--- src/rtl/booth_pkg.sv ---
// Shared definitions for the sequential radix-2 Booth multiplier: FSM encoding,
// default operand width and the iteration-counter width helper.
package booth_pkg;

  typedef enum logic [1:0] {
    S_IDLE = 2'd0,
    S_RUN  = 2'd1,
    S_DONE = 2'd2
  } state_e;

  localparam int DEFAULT_W = 8;

  // The counter must hold 0..w (w+1 iterations).
  function automatic int cnt_w(input int w);
    return $clog2(w + 2);
  endfunction

endpackage

--- src/rtl/booth_addsub.sv ---
// Combinational N-bit adder/subtractor used for the Booth partial-product step.
module booth_addsub #(
  parameter int N = 10
) (
  input  logic         sub,
  input  logic [N-1:0] x,
  input  logic [N-1:0] y,
  output logic [N-1:0] sum
);

  always_comb begin
    sum = sub ? (x - y) : (x + y);
  end

endmodule

--- src/rtl/booth_seq_mult.sv ---
// Sequential radix-2 Booth multiplier with fixed W+1 iteration latency,
// signed or unsigned operands selected per operation.
module booth_seq_mult
  import booth_pkg::*;
#(
  parameter int W = DEFAULT_W
) (
  input  logic           clk,
  input  logic           rst,
  input  logic           start,
  input  logic           signed_mode,
  input  logic [W-1:0]   a,
  input  logic [W-1:0]   b,
  output logic [2*W-1:0] product,
  output logic           ready,
  output logic           done
);

  localparam int CW = cnt_w(W);

  // Handshake: an operation is accepted on a rising edge where start=1 and
  // ready=1; done is high for exactly the one DONE cycle, when product is new.
  state_e         state_q, state_d;
  logic [W+1:0]   acc_q, acc_d;
  logic [W:0]     mq_q, mq_d;
  logic           qm1_q, qm1_d;
  logic [W:0]     mcand_q, mcand_d;
  logic [CW-1:0]  cnt_q, cnt_d;
  logic [2*W-1:0] product_q, product_d;

  logic           accept;
  logic           op_add, op_sub;
  logic [W+1:0]   sum;
  logic [W+1:0]   acc_new;
  logic [W:0]     ext_a, ext_b;

  assign ready   = (state_q == S_IDLE) || (state_q == S_DONE);
  assign done    = (state_q == S_DONE);
  assign product = product_q;
  assign accept  = start && ready;

  assign ext_a  = signed_mode ? {a[W-1], a} : {1'b0, a};
  assign ext_b  = signed_mode ? {b[W-1], b} : {1'b0, b};
  assign op_add = ({mq_q[0], qm1_q} == 2'b01);
  assign op_sub = ({mq_q[0], qm1_q} == 2'b10);

  booth_addsub #(.N(W + 2)) u_addsub (
    .sub (op_sub),
    .x   (acc_q),
    .y   ({mcand_q[W], mcand_q}),
    .sum (sum)
  );

  assign acc_new = (op_add || op_sub) ? sum : acc_q;

  always_comb begin
    state_d   = state_q;
    acc_d     = acc_q;
    mq_d      = mq_q;
    qm1_d     = qm1_q;
    mcand_d   = mcand_q;
    cnt_d     = cnt_q;
    product_d = product_q;
    case (state_q)
      S_IDLE, S_DONE: begin
        if (accept) begin
          state_d = S_RUN;
          acc_d   = '0;
          mq_d    = ext_b;
          qm1_d   = 1'b0;
          mcand_d = ext_a;
          cnt_d   = '0;
        end else begin
          state_d = S_IDLE;
        end
      end
      S_RUN: begin
        // Arithmetic right shift of {acc, mq, q-1} after the conditional add.
        acc_d = {acc_new[W+1], acc_new[W+1:1]};
        mq_d  = {acc_new[0], mq_q[W:1]};
        qm1_d = mq_q[0];
        cnt_d = cnt_q + 1'b1;
        if (cnt_q == CW'(W)) begin
          state_d   = S_DONE;
          product_d = {acc_d[W-2:0], mq_d};
        end
      end
      default: state_d = S_IDLE;
    endcase
  end

  always_ff @(posedge clk) begin
    if (rst) begin
      state_q   <= S_IDLE;
      acc_q     <= '0;
      mq_q      <= '0;
      qm1_q     <= 1'b0;
      mcand_q   <= '0;
      cnt_q     <= '0;
      product_q <= '0;
    end else begin
      state_q   <= state_d;
      acc_q     <= acc_d;
      mq_q      <= mq_d;
      qm1_q     <= qm1_d;
      mcand_q   <= mcand_d;
      cnt_q     <= cnt_d;
      product_q <= product_d;
    end
  end

endmodule

--- config.mk ---
export PLATFORM = ihp-sg13g2
export DESIGN_NAME = booth_seq_mult
export DESIGN_NICKNAME = d
export VERILOG_FILES = /design/src/rtl/booth_pkg.sv /design/src/rtl/booth_addsub.sv /design/src/rtl/booth_seq_mult.sv
export SDC_FILE = /design/constraint.sdc
export NUM_CORES = 1
export LEC_CHECK = 0
export BUFFER_PORTS_ARGS = -buffer_cell sg13g2_buf_2
export CAP_MARGIN = 40
export CORE_UTILIZATION = 45
export CTS_BUF_LIST = sg13g2_buf_4
export CTS_CLUSTER_DIAMETER = 30
export CTS_CLUSTER_SIZE = 8
export DETAILED_ROUTE_END_ITERATION = 16
export PLACE_DENSITY_LB_ADDON = 0.2
export SLEW_MARGIN = 20
export SYNTH_ARGS = -nofsm -noshare
export SYNTH_HDL_FRONTEND = slang
export SYNTH_SLANG_ARGS = --single-unit
--- constraint.sdc ---
create_clock -name clk -period 2.55 [get_ports clk]
set_input_delay 0.51 -clock clk [delete_from_list [all_inputs] [get_ports clk]]
set_output_delay 0.51 -clock clk [all_outputs]
set_load 0.005 [all_outputs]
==> run metrics, run 1 <==
largest fanout on the critical path 8; setup bufs post-CTS 0; RSZ-0062 raised after global routing false; CP arrival 2290 ps; IO Pins 38; DRC 0; max-slew violations 0; first-pass GRT wire length 16460 um; Fin Hold WS 302.3 ps; Critical-path top delay cell a221oi_1; DP HPWL 7797 um; RD Place Congestion 0.5057; RR Startpoint mcand_q[0]$_SDFFE_PP0P_; CTS tree built; Worst Hold End product[0]$_SDFFE_PP0P_; htree depth 3; Num CTS Buffers 9; pre-CTS setup slack 415.4 ps; DR WL Metal3 4563 um; pins over their fanout limit 0; final setup margin 365.7 ps; drt via density 5.606; worst slew pin tran 409.9 ps; final setup TNS 0 ps; # setup viols final 0; root buffer cell buf_4; Clk Latency, worst-skew pair 230 ps; Clock Skew 7.277 ps; number of port buffers 37; Overflow after GRT 0; synth warn 1; Routed Wire Length 9861 um; R2R Path End acc_q[6]$_SDFFE_PP0P_; row cnt 28; Post-Syn Instances 367; First DRT Iteration DRCs 136; post-layout min period 2184 ps; Die X 144.0 um; post-CTS sizing 0; starting density of the core 46.57%; hold_buf cts 0; gr usage total 6.691%; largest net degree at the start of global routing 9; Clk pin slew, worst setup/hold paths 50 ps; Hold Fails Final Rpt 0; vias post-DR 2646; Hold Path Class reg2reg; initial antenna violation count 0; maxcap violations 0; vias in the first global route 2753; critical path launch point type flip-flop; flop2flop setup slack 370 ps; most frequent cells in the layout nand2_1 (62), dfrbpq_1 (50), tiehi (50), a21oi_1 (46), buf_2 (38); # Taps 0; final critical-path share of the clock period 85.66%; synthesized flop and latch total 50; Max clock buf depth 2; Antenna Violating Nets Remaining 0; Netlist Area Pre-Place 5347 um2; share of cells above drive strength 1 10.59%; Critical Path End Type flip-flop; area delta synth->final 16.05%; Cells on Worst Hold Path 2; synth top area cells dfrbpq_1 (46%), nand2_1 (8.4%), a21oi_1 (7.8%); hold path start product[0]$_SDFFE_PP0P_; CORE AREA 11480 um2; Top cell by count, worst path o21ai_1; Static Leak 347.3 nW; path depth of the worst reg2reg path 12; Final #Nets 488; Final Power 1.638 mW; Sink Count 50; pwr dens 263.9 nW/um2; critical path class reg2reg; top cell type's share of synthesized area 45.81%; final design utilization 54.05%; Worst EP required 2650 ps; status finished clean; DIE AREA 20740 um2; routed wl Metal4 308 um; post-synth top area cell dfrbpq_1; most common cell after layout, fill and taps aside nand2_1; Max Freq 457.8 MHz; synth unique cells 31; antenna diode count 0; WL Metal2 4988 um; Slew HR 83.65%; worst-path cell chain buf_1, nand2_1, nor4_1, nor4_2, a221oi_1, o21ai_1, and4_1, o21ai_1, nand3_1, xnor2_1, o21ai_1, nor2b_1; Routed WL per cell 20.89 um; Pre-Repair DR Iteration Count 4; average size of a mapped cell 14.57 um2; Seq/Total Area, Yosys 45.81%; Chip Height 144.0 um; maximum vdd drop 0.003352 V; CP peak stage delay 280 ps
area by class of cell:
type / instances / area (um2)
Fill cell: 684 / 5276
Multi-Input combinational cell: 279 / 2618
Timing Repair Buffer: 65 / 540.7
Clock inverter: 6 / 32.66
Inverter: 13 / 70.76
Clock buffer: 9 / 130.6
Tie cell: 50 / 362.9
Sequential cell: 50 / 2449
critical path: cells and delay by family (launching register included):
family	cells	cell delay [ps]
XOR/XNOR	1	140
AND/OR/NAND/NOR	6	830
AO/OA/AOI/OAI	4	670
buffers and inverters	1	180
flip-flops	1	240
stage by stage:
step,cells,area (um2)
after floorplan,416,5703
after global placement,457,6042
after detailed placement,457,6042
after CTS,472,6205
after global routing,472,6205
final,472,6205
routing by layer:
| layer | global-route usage [%] | share of wire (%) | vias up |
|---|---|---|---|
| Metal1 | - | - | 1439 |
| Metal2 | 16.33 | 51 | 1157 |
| Metal3 | 10.98 | 46 | 50 |
| Metal4 | 0.1100 | 3.1 | 0 |
| Metal5 | 0 | 0 | - |
registers in the layout (all words and copies together), names as in the netlist:
name,count
product,16
acc_q,9
mcand_q,9
mq_q,9
cnt_q,4
state_q,2
qm1_q,1
worst max-delay path by stage:
stage,depth (start not counted),startpoint,endpoint
6_report,12,mcand_q[0]$_SDFFE_PP0P_,acc_q[6]$_SDFFE_PP0P_
5_1_grt,12,mcand_q[0]$_SDFFE_PP0P_,acc_q[6]$_SDFFE_PP0P_
4_1_cts,12,mcand_q[0]$_SDFFE_PP0P_,acc_q[6]$_SDFFE_PP0P_
3_5_place_dp,12,mcand_q[0]$_SDFFE_PP0P_,acc_q[6]$_SDFFE_PP0P_
3_3_place_gp,12,mcand_q[0]$_SDFFE_PP0P_,acc_q[6]$_SDFFE_PP0P_
2_1_floorplan,11,mcand_q[1]$_SDFFE_PP0P_,acc_q[7]$_SDFFE_PP0P_
cells in the mapped netlist:
cell,count
or4_1,4
nand3b_1,1
o21ai_1,19
nand2b_1,6
nor4_2,1
a22oi_1,16
and3_1,3
nand2_1,62
nand3_1,7
a21o_1,4
a21oi_1,46
dfrbpq_1,50
buf_1,18
nor4_1,4
or3_1,3
xor2_1,5
nor3_1,10
nor2b_2,1
and4_1,2
and2_2,1
nor2_1,35
nand4_1,3
a221oi_1,5
buf_4,3
xnor2_1,14
or2_1,5
nor2b_1,16
buf_2,3
inv_1,13
tiehi,1
and2_1,6
kinds of logic after synthesis:
kind of cell	count (synthesis)	synth area share, %
DFF	50	45.81
xor gates and xnor gates	19	5.158
buffers and inverters	37	5.090
other	1	0.1357
AOI/OAI and AO/OA	90	16.58
and+or+nand+nor	170	27.22
power breakdown:
| part | internal (mW) | switching, mW |
|---|---|---|
| registers | 1.09 | 0.0162 |
| clock network | 0.137 | 0.179 |
| logic | 0.0838 | 0.133 |
| total | 1.31 | 0.329 |
No activity file was read; power rests on OpenSTA's default activity.
==> run 2: changes to the inputs <==
CELL_PAD_IN_SITES_DETAIL_PLACEMENT = 1   (was not set)
CELL_PAD_IN_SITES_GLOBAL_PLACEMENT = 1   (was not set)
==> run 2 against run 1 <==
Effect of this change: clock power up 2%; utilization about the same; cell count decreased by 0.21%; critical path type unchanged; sequential power about the same; clock skew shrank 3.2 ps; routed wire length increased by 9.4%; sequential cell count is the same; via count grew 0.64%.
==> run metrics, run 2 (synthesis results as in run 1) <==
status finished clean; final instance area 6200 um2; Top cell by count, worst path o21ai_1; starting density of the core 46.57%; DRC 0; RSZ-0062 raised after global routing false; number of port buffers 37; hold_buf cts 0; Final Power 1.644 mW; Max clock buf depth 2; root buffer cell buf_4; Die X 144.0 um; Switching Share 20.45%; Net Sw Power 0.3362 mW; Hold Fails Final Rpt 0; maxcap violations 0; worst-path cell chain buf_1, nand2_1, nor4_1, nor4_2, a221oi_1, o21ai_1, and4_1, o21ai_1, nand3_1, xnor2_1, o21ai_1, nor2b_1; RD Place Congestion 0.4924; vias in the first global route 2893; # setup viols final 0; drt via density 5.654; hold path start product[1]$_SDFFE_PP0P_; Critical Path End Type flip-flop; # Taps 0; max-slew violations 0; Max Freq 464.3 MHz; Fin Hold WS 303.4 ps; largest net degree at the start of global routing 9; RR Startpoint mcand_q[0]$_SDFFE_PP0P_; maximum vdd drop 0.003427 V; Pre-Repair DR Iteration Count 4; CORE AREA 11480 um2; worst slew pin tran 371.1 ps; Routed Wire Length 10790 um; area post-placement 6037 um2; antenna diode count 0; first-pass GRT wire length 18090 um; Worst Hold End product[1]$_SDFFE_PP0P_; Sink Count 50; most common cell after layout, fill and taps aside nand2_1; Antenna Violating Nets Remaining 0; IO Pins 38; fillers 849; final setup TNS 0 ps; gr usage total 7.489%; Clk Latency, worst-skew pair 240 ps; largest fanout on the critical path 8; Reg power frac 67.1%; Num CTS Buffers 9; max reg flops 16; critical path class reg2reg; First DRT Iteration DRCs 190; CP peak stage delay 280 ps; most frequent cells in the layout nand2_1 (62), dfrbpq_1 (50), tiehi (50), a21oi_1 (46), buf_2 (39); post-CTS sizing 0; pwr dens 265.2 nW/um2; DIE AREA 20740 um2; DP HPWL 8577 um; Hold Path Class reg2reg; vias post-DR 2663; final design utilization 54.00%; part of the power in combinational logic 13.3%; post-layout min period 2154 ps; Routed WL per cell 22.90 um; pins over their fanout limit 0; area delta synth->final 15.95%; Int Power 1.308 mW; final critical-path share of the clock period 84.46%; Clk pin slew, worst setup/hold paths 50 ps; Clock Skew 4.058 ps; Chip Height 144.0 um; row cnt 28; Critical-path top delay cell a221oi_1; Cells on Worst Hold Path 2; htree depth 3; R2R Path End acc_q[6]$_SDFFE_PP0P_; setup bufs post-CTS 0; CP arrival 2270 ps; CTS tree built; flop2flop setup slack 400 ps; Final #Nets 487; Slew HR 85.20%; Static Leak 299.0 nW; share of cells above drive strength 1 10.83%; critical path launch point type flip-flop; Overflow after GRT 0; Worst EP required 2670 ps; initial antenna violation count 0; Clk pwr share 19.6%; path depth of the worst reg2reg path 12
==> run 2: metrics by stage <==
| stage | setup slack (ps) | std cells |
|---|---|---|
| final | 396.2 | 471 |
| after floorplan | 755.0 | 416 |
| after detailed placement | 434.1 | 456 |
| after global routing | 97.31 | 471 |
| after global placement | 488.4 | 456 |
| after CTS | 392.0 | 471 |
==> run 2: per-layer routing <==
metal | track usage [%] | wire length, um | vias up
Metal1 | - | - | 1443
Metal2 | 19.85 | 6035 | 1196
Metal3 | 11.19 | 4618 | 24
Metal4 | 0 | 133 | 0
Metal5 | 0 | 0 | -
==> run 2: power by group through the flow <==
stage               registers, mW  logic (mW)  clock network, mW
floorplan                    1.11       0.165                  0
global placement             1.12       0.213                  0
detailed placement           1.12       0.217                  0
CTS                          1.10       0.219              0.340
global route                 1.10       0.249              0.371
finish                       1.10       0.219              0.322
==> run 2: layout make-up <==
cell class	instances	area [um2]	area share [%]
multi-input cells	279	2618	42.23
flip-flops and latches	50	2449	39.51
repair buffers	64	535.2	8.633
tie cells	50	362.9	5.853
clock buffers	9	130.6	2.107
inverters	13	70.76	1.141
clock inverters	6	32.66	0.5268
==> run 2: worst max-delay path by stage <==
stage | to | startpoint | slack, ps | cells past startpoint
after global placement | product[15]$_SDFFE_PP0P_ | mcand_q[0]$_SDFFE_PP0P_ | 490 | 12
final | acc_q[6]$_SDFFE_PP0P_ | mcand_q[0]$_SDFFE_PP0P_ | 400 | 12
after detailed placement | acc_q[6]$_SDFFE_PP0P_ | mcand_q[0]$_SDFFE_PP0P_ | 430 | 12
after global routing | acc_q[6]$_SDFFE_PP0P_ | mcand_q[0]$_SDFFE_PP0P_ | 100 | 12
after floorplan | acc_q[7]$_SDFFE_PP0P_ | mcand_q[1]$_SDFFE_PP0P_ | 760 | 11
after CTS | acc_q[6]$_SDFFE_PP0P_ | mcand_q[0]$_SDFFE_PP0P_ | 390 | 12
==> run 2: critical path: cells and delay by family, from the launching register on <==
family,cells,cell delay (ps)
XOR/XNOR,1,140
AND/OR/NAND/NOR,6,790
AO/OA/AOI/OAI,4,670
flip-flops,1,250
buffers and inverters,1,190
==> run 3: changes to the inputs <==
CORE_UTILIZATION = 42   (was 45)
clock period = 1.9 ns   (was 2.55 ns; I/O delays follow)
==> run 3 against run 2 <==
Effect of this change: the flow now finishes with violations (negative setup slack); worst setup slack lost 500 ps; largest power group unchanged; via count grew 6.0%; largest cell class unchanged; routed wire length grew 9.0%.
==> run metrics, run 3 (synthesis results as in run 1) <==
status finished, violations left; failing checks negative setup slack; fillers 888; Critical Path End Type flip-flop; Cells on Worst Hold Path 2; RD Place Congestion 0.4980; # setup viols final 5; row cnt 29; max-slew violations 0; root buffer cell buf_4; Chip Height 147.8 um; routed wl Metal4 334 um; Critical-path top delay cell dfrbpq_2; Int Power 1.795 mW; DP HPWL 8970 um; Worst Hold End product[0]$_SDFFE_PP0P_; CP peak stage delay 190 ps; CTS tree built; maxcap violations 0; Num CTS Buffers 9; Max clock buf depth 2; Multi-input gate area 2664 um2; R2R Path End acc_q[7]$_SDFFE_PP0P_; part of the power in combinational logic 15.8%; Pre-Repair DR Iteration Count 4; gr usage total 7.567%; largest net degree at the start of global routing 9; RSZ-0062 raised after global routing true; # Taps 0; Final #Nets 525; Clock Skew 8.535 ps; worst-path cell chain nand2b_2, buf_2, and4_1, nor4_2, a221oi_1, o21ai_1, buf_2, and3_2, o21ai_1, a221oi_1, buf_1, o21ai_1, a21o_1, nand3_1; antenna diode count 0; htree depth 3; Static Leak 329.9 nW; CP arrival 2120 ps; Net Sw Power 0.4783 mW; Switching Share 21.04%; CORE AREA 12310 um2; Hold Fails Final Rpt 0; critical path class reg2reg; Overflow after GRT 0; DRC 0; IO Pins 38; DIE AREA 21850 um2; RR Startpoint qm1_q$_SDFFE_PP0P_; Sink Count 50; pins over their fanout limit 0; flop2flop setup slack -100 ps; first-pass GRT wire length 18900 um; max reg flops 16; Hold Path Class reg2reg; area delta synth->final 23.35%; Max Freq 500.2 MHz; path depth of the worst reg2reg path 14; area occupied by registers 2460 um2; starting density of the core 43.43%; Slew HR 86.06%; Routed WL per cell 23.10 um; largest fanout on the critical path 3; pwr dens 344.7 nW/um2; most frequent cells in the layout nand2_1 (61), buf_1 (53), tiehi (50), a21oi_1 (46); Clk Latency, worst-skew pair 240 ps; Worst EP required 2020 ps; Reg power frac 65.1%; First DRT Iteration DRCs 217; WL Metal2 6649 um; hold path start product[0]$_SDFFE_PP0P_; drt via density 5.548; worst slew pin tran 349.6 ps; Top cell by count, worst path o21ai_1; Antenna Violating Nets Remaining 0; Die X 147.8 um; Routed Wire Length 11760 um; vias in the first global route 2971; Clk pwr share 19.1%; share of cells above drive strength 1 14.93%; DR WL Metal3 4777 um; critical path launch point type flip-flop; vias post-DR 2824; maximum vdd drop 0.003888 V; initial antenna violation count 0; most common cell after layout, fill and taps aside nand2_1; final design utilization 53.57%; final critical-path share of the clock period 105.2%; final setup margin -99.24 ps; number of port buffers 37; post-layout min period 1999 ps; hold_buf cts 0; Clk pin slew, worst setup/hold paths 60 ps; final setup TNS -216.8 ps
==> run 3: cell count changes in the layout (fill, tap and decap cells not counted), sizes merged <==
cell  previous run  this run
buf             73       111
==> run 3: layout make-up <==
cell class	instances	area share, %
multi-input cells	279	40.39
flip-flops and latches	50	37.30
repair buffers	102	13.26
tie cells	50	5.502
clock buffers	9	1.981
inverters	13	1.073
clock inverters	6	0.4952
==> run 3: worst max-delay path by stage <==
stage / startpoint / to / slack (ps)
after detailed placement: qm1_q$_SDFFE_PP0P_ / acc_q[7]$_SDFFE_PP0P_ / -80
final: qm1_q$_SDFFE_PP0P_ / acc_q[7]$_SDFFE_PP0P_ / -100
after global routing: mcand_q[1]$_SDFFE_PP0P_ / acc_q[7]$_SDFFE_PP0P_ / -260
after floorplan: mcand_q[1]$_SDFFE_PP0P_ / acc_q[7]$_SDFFE_PP0P_ / 110
after CTS: mcand_q[3]$_SDFFE_PP0P_ / acc_q[7]$_SDFFE_PP0P_ / -70
after global placement: qm1_q$_SDFFE_PP0P_ / acc_q[7]$_SDFFE_PP0P_ / 5
==> run 3: per-stage QoR <==
stage	power, mW	cells	cell area [um2]	setup WS, ps	hold slack (ps)
2_1_floorplan	1.715	416	5703	105.0	277.4
3_3_place_gp	1.806	477	6198	4.807	287.7
3_5_place_dp	1.815	477	6198	-82.56	293.6
4_1_cts	2.260	505	6517	-70.85	300.0
5_1_grt	2.371	509	6595	-255.8	291.3
6_report	2.273	509	6595	-99.24	300.8
==> run 3: power by group through the flow <==
| stage | clock network [mW] | logic [mW] | registers [mW] |
|---|---|---|---|
| after floorplan | 0 | 0.221 | 1.49 |
| after global placement | 0 | 0.307 | 1.50 |
| after detailed placement | 0 | 0.315 | 1.50 |
| after CTS | 0.445 | 0.337 | 1.48 |
| after global routing | 0.490 | 0.400 | 1.48 |
| final | 0.434 | 0.359 | 1.48 |
==> run 3: repair_timing <==
| item | in CTS | in global routing |
|---|---|---|
| endpoints found under the setup margin | 5 | 8 |
| pin swaps | 14 | 23 |
| hold endpoints to repair | 0 | 0 |
| setup buffers | 13 | 5 |
| resized for setup | 8 | 16 |
==> run 3: critical path, delay by kind of cell, from the launching register on <==
kind / cells / cell delay, ps
DFF: 1 / 190
buffers and inverters: 3 / 330
and+or+nand+nor: 5 / 570
AOI/OAI and AO/OA: 6 / 770
==> run 3: per-layer routing <==
layer	track usage, %	share of wire (%)
Metal2	20.36	57
Metal3	10.86	41
Metal4	0.2114	2.8
Metal5	0	0
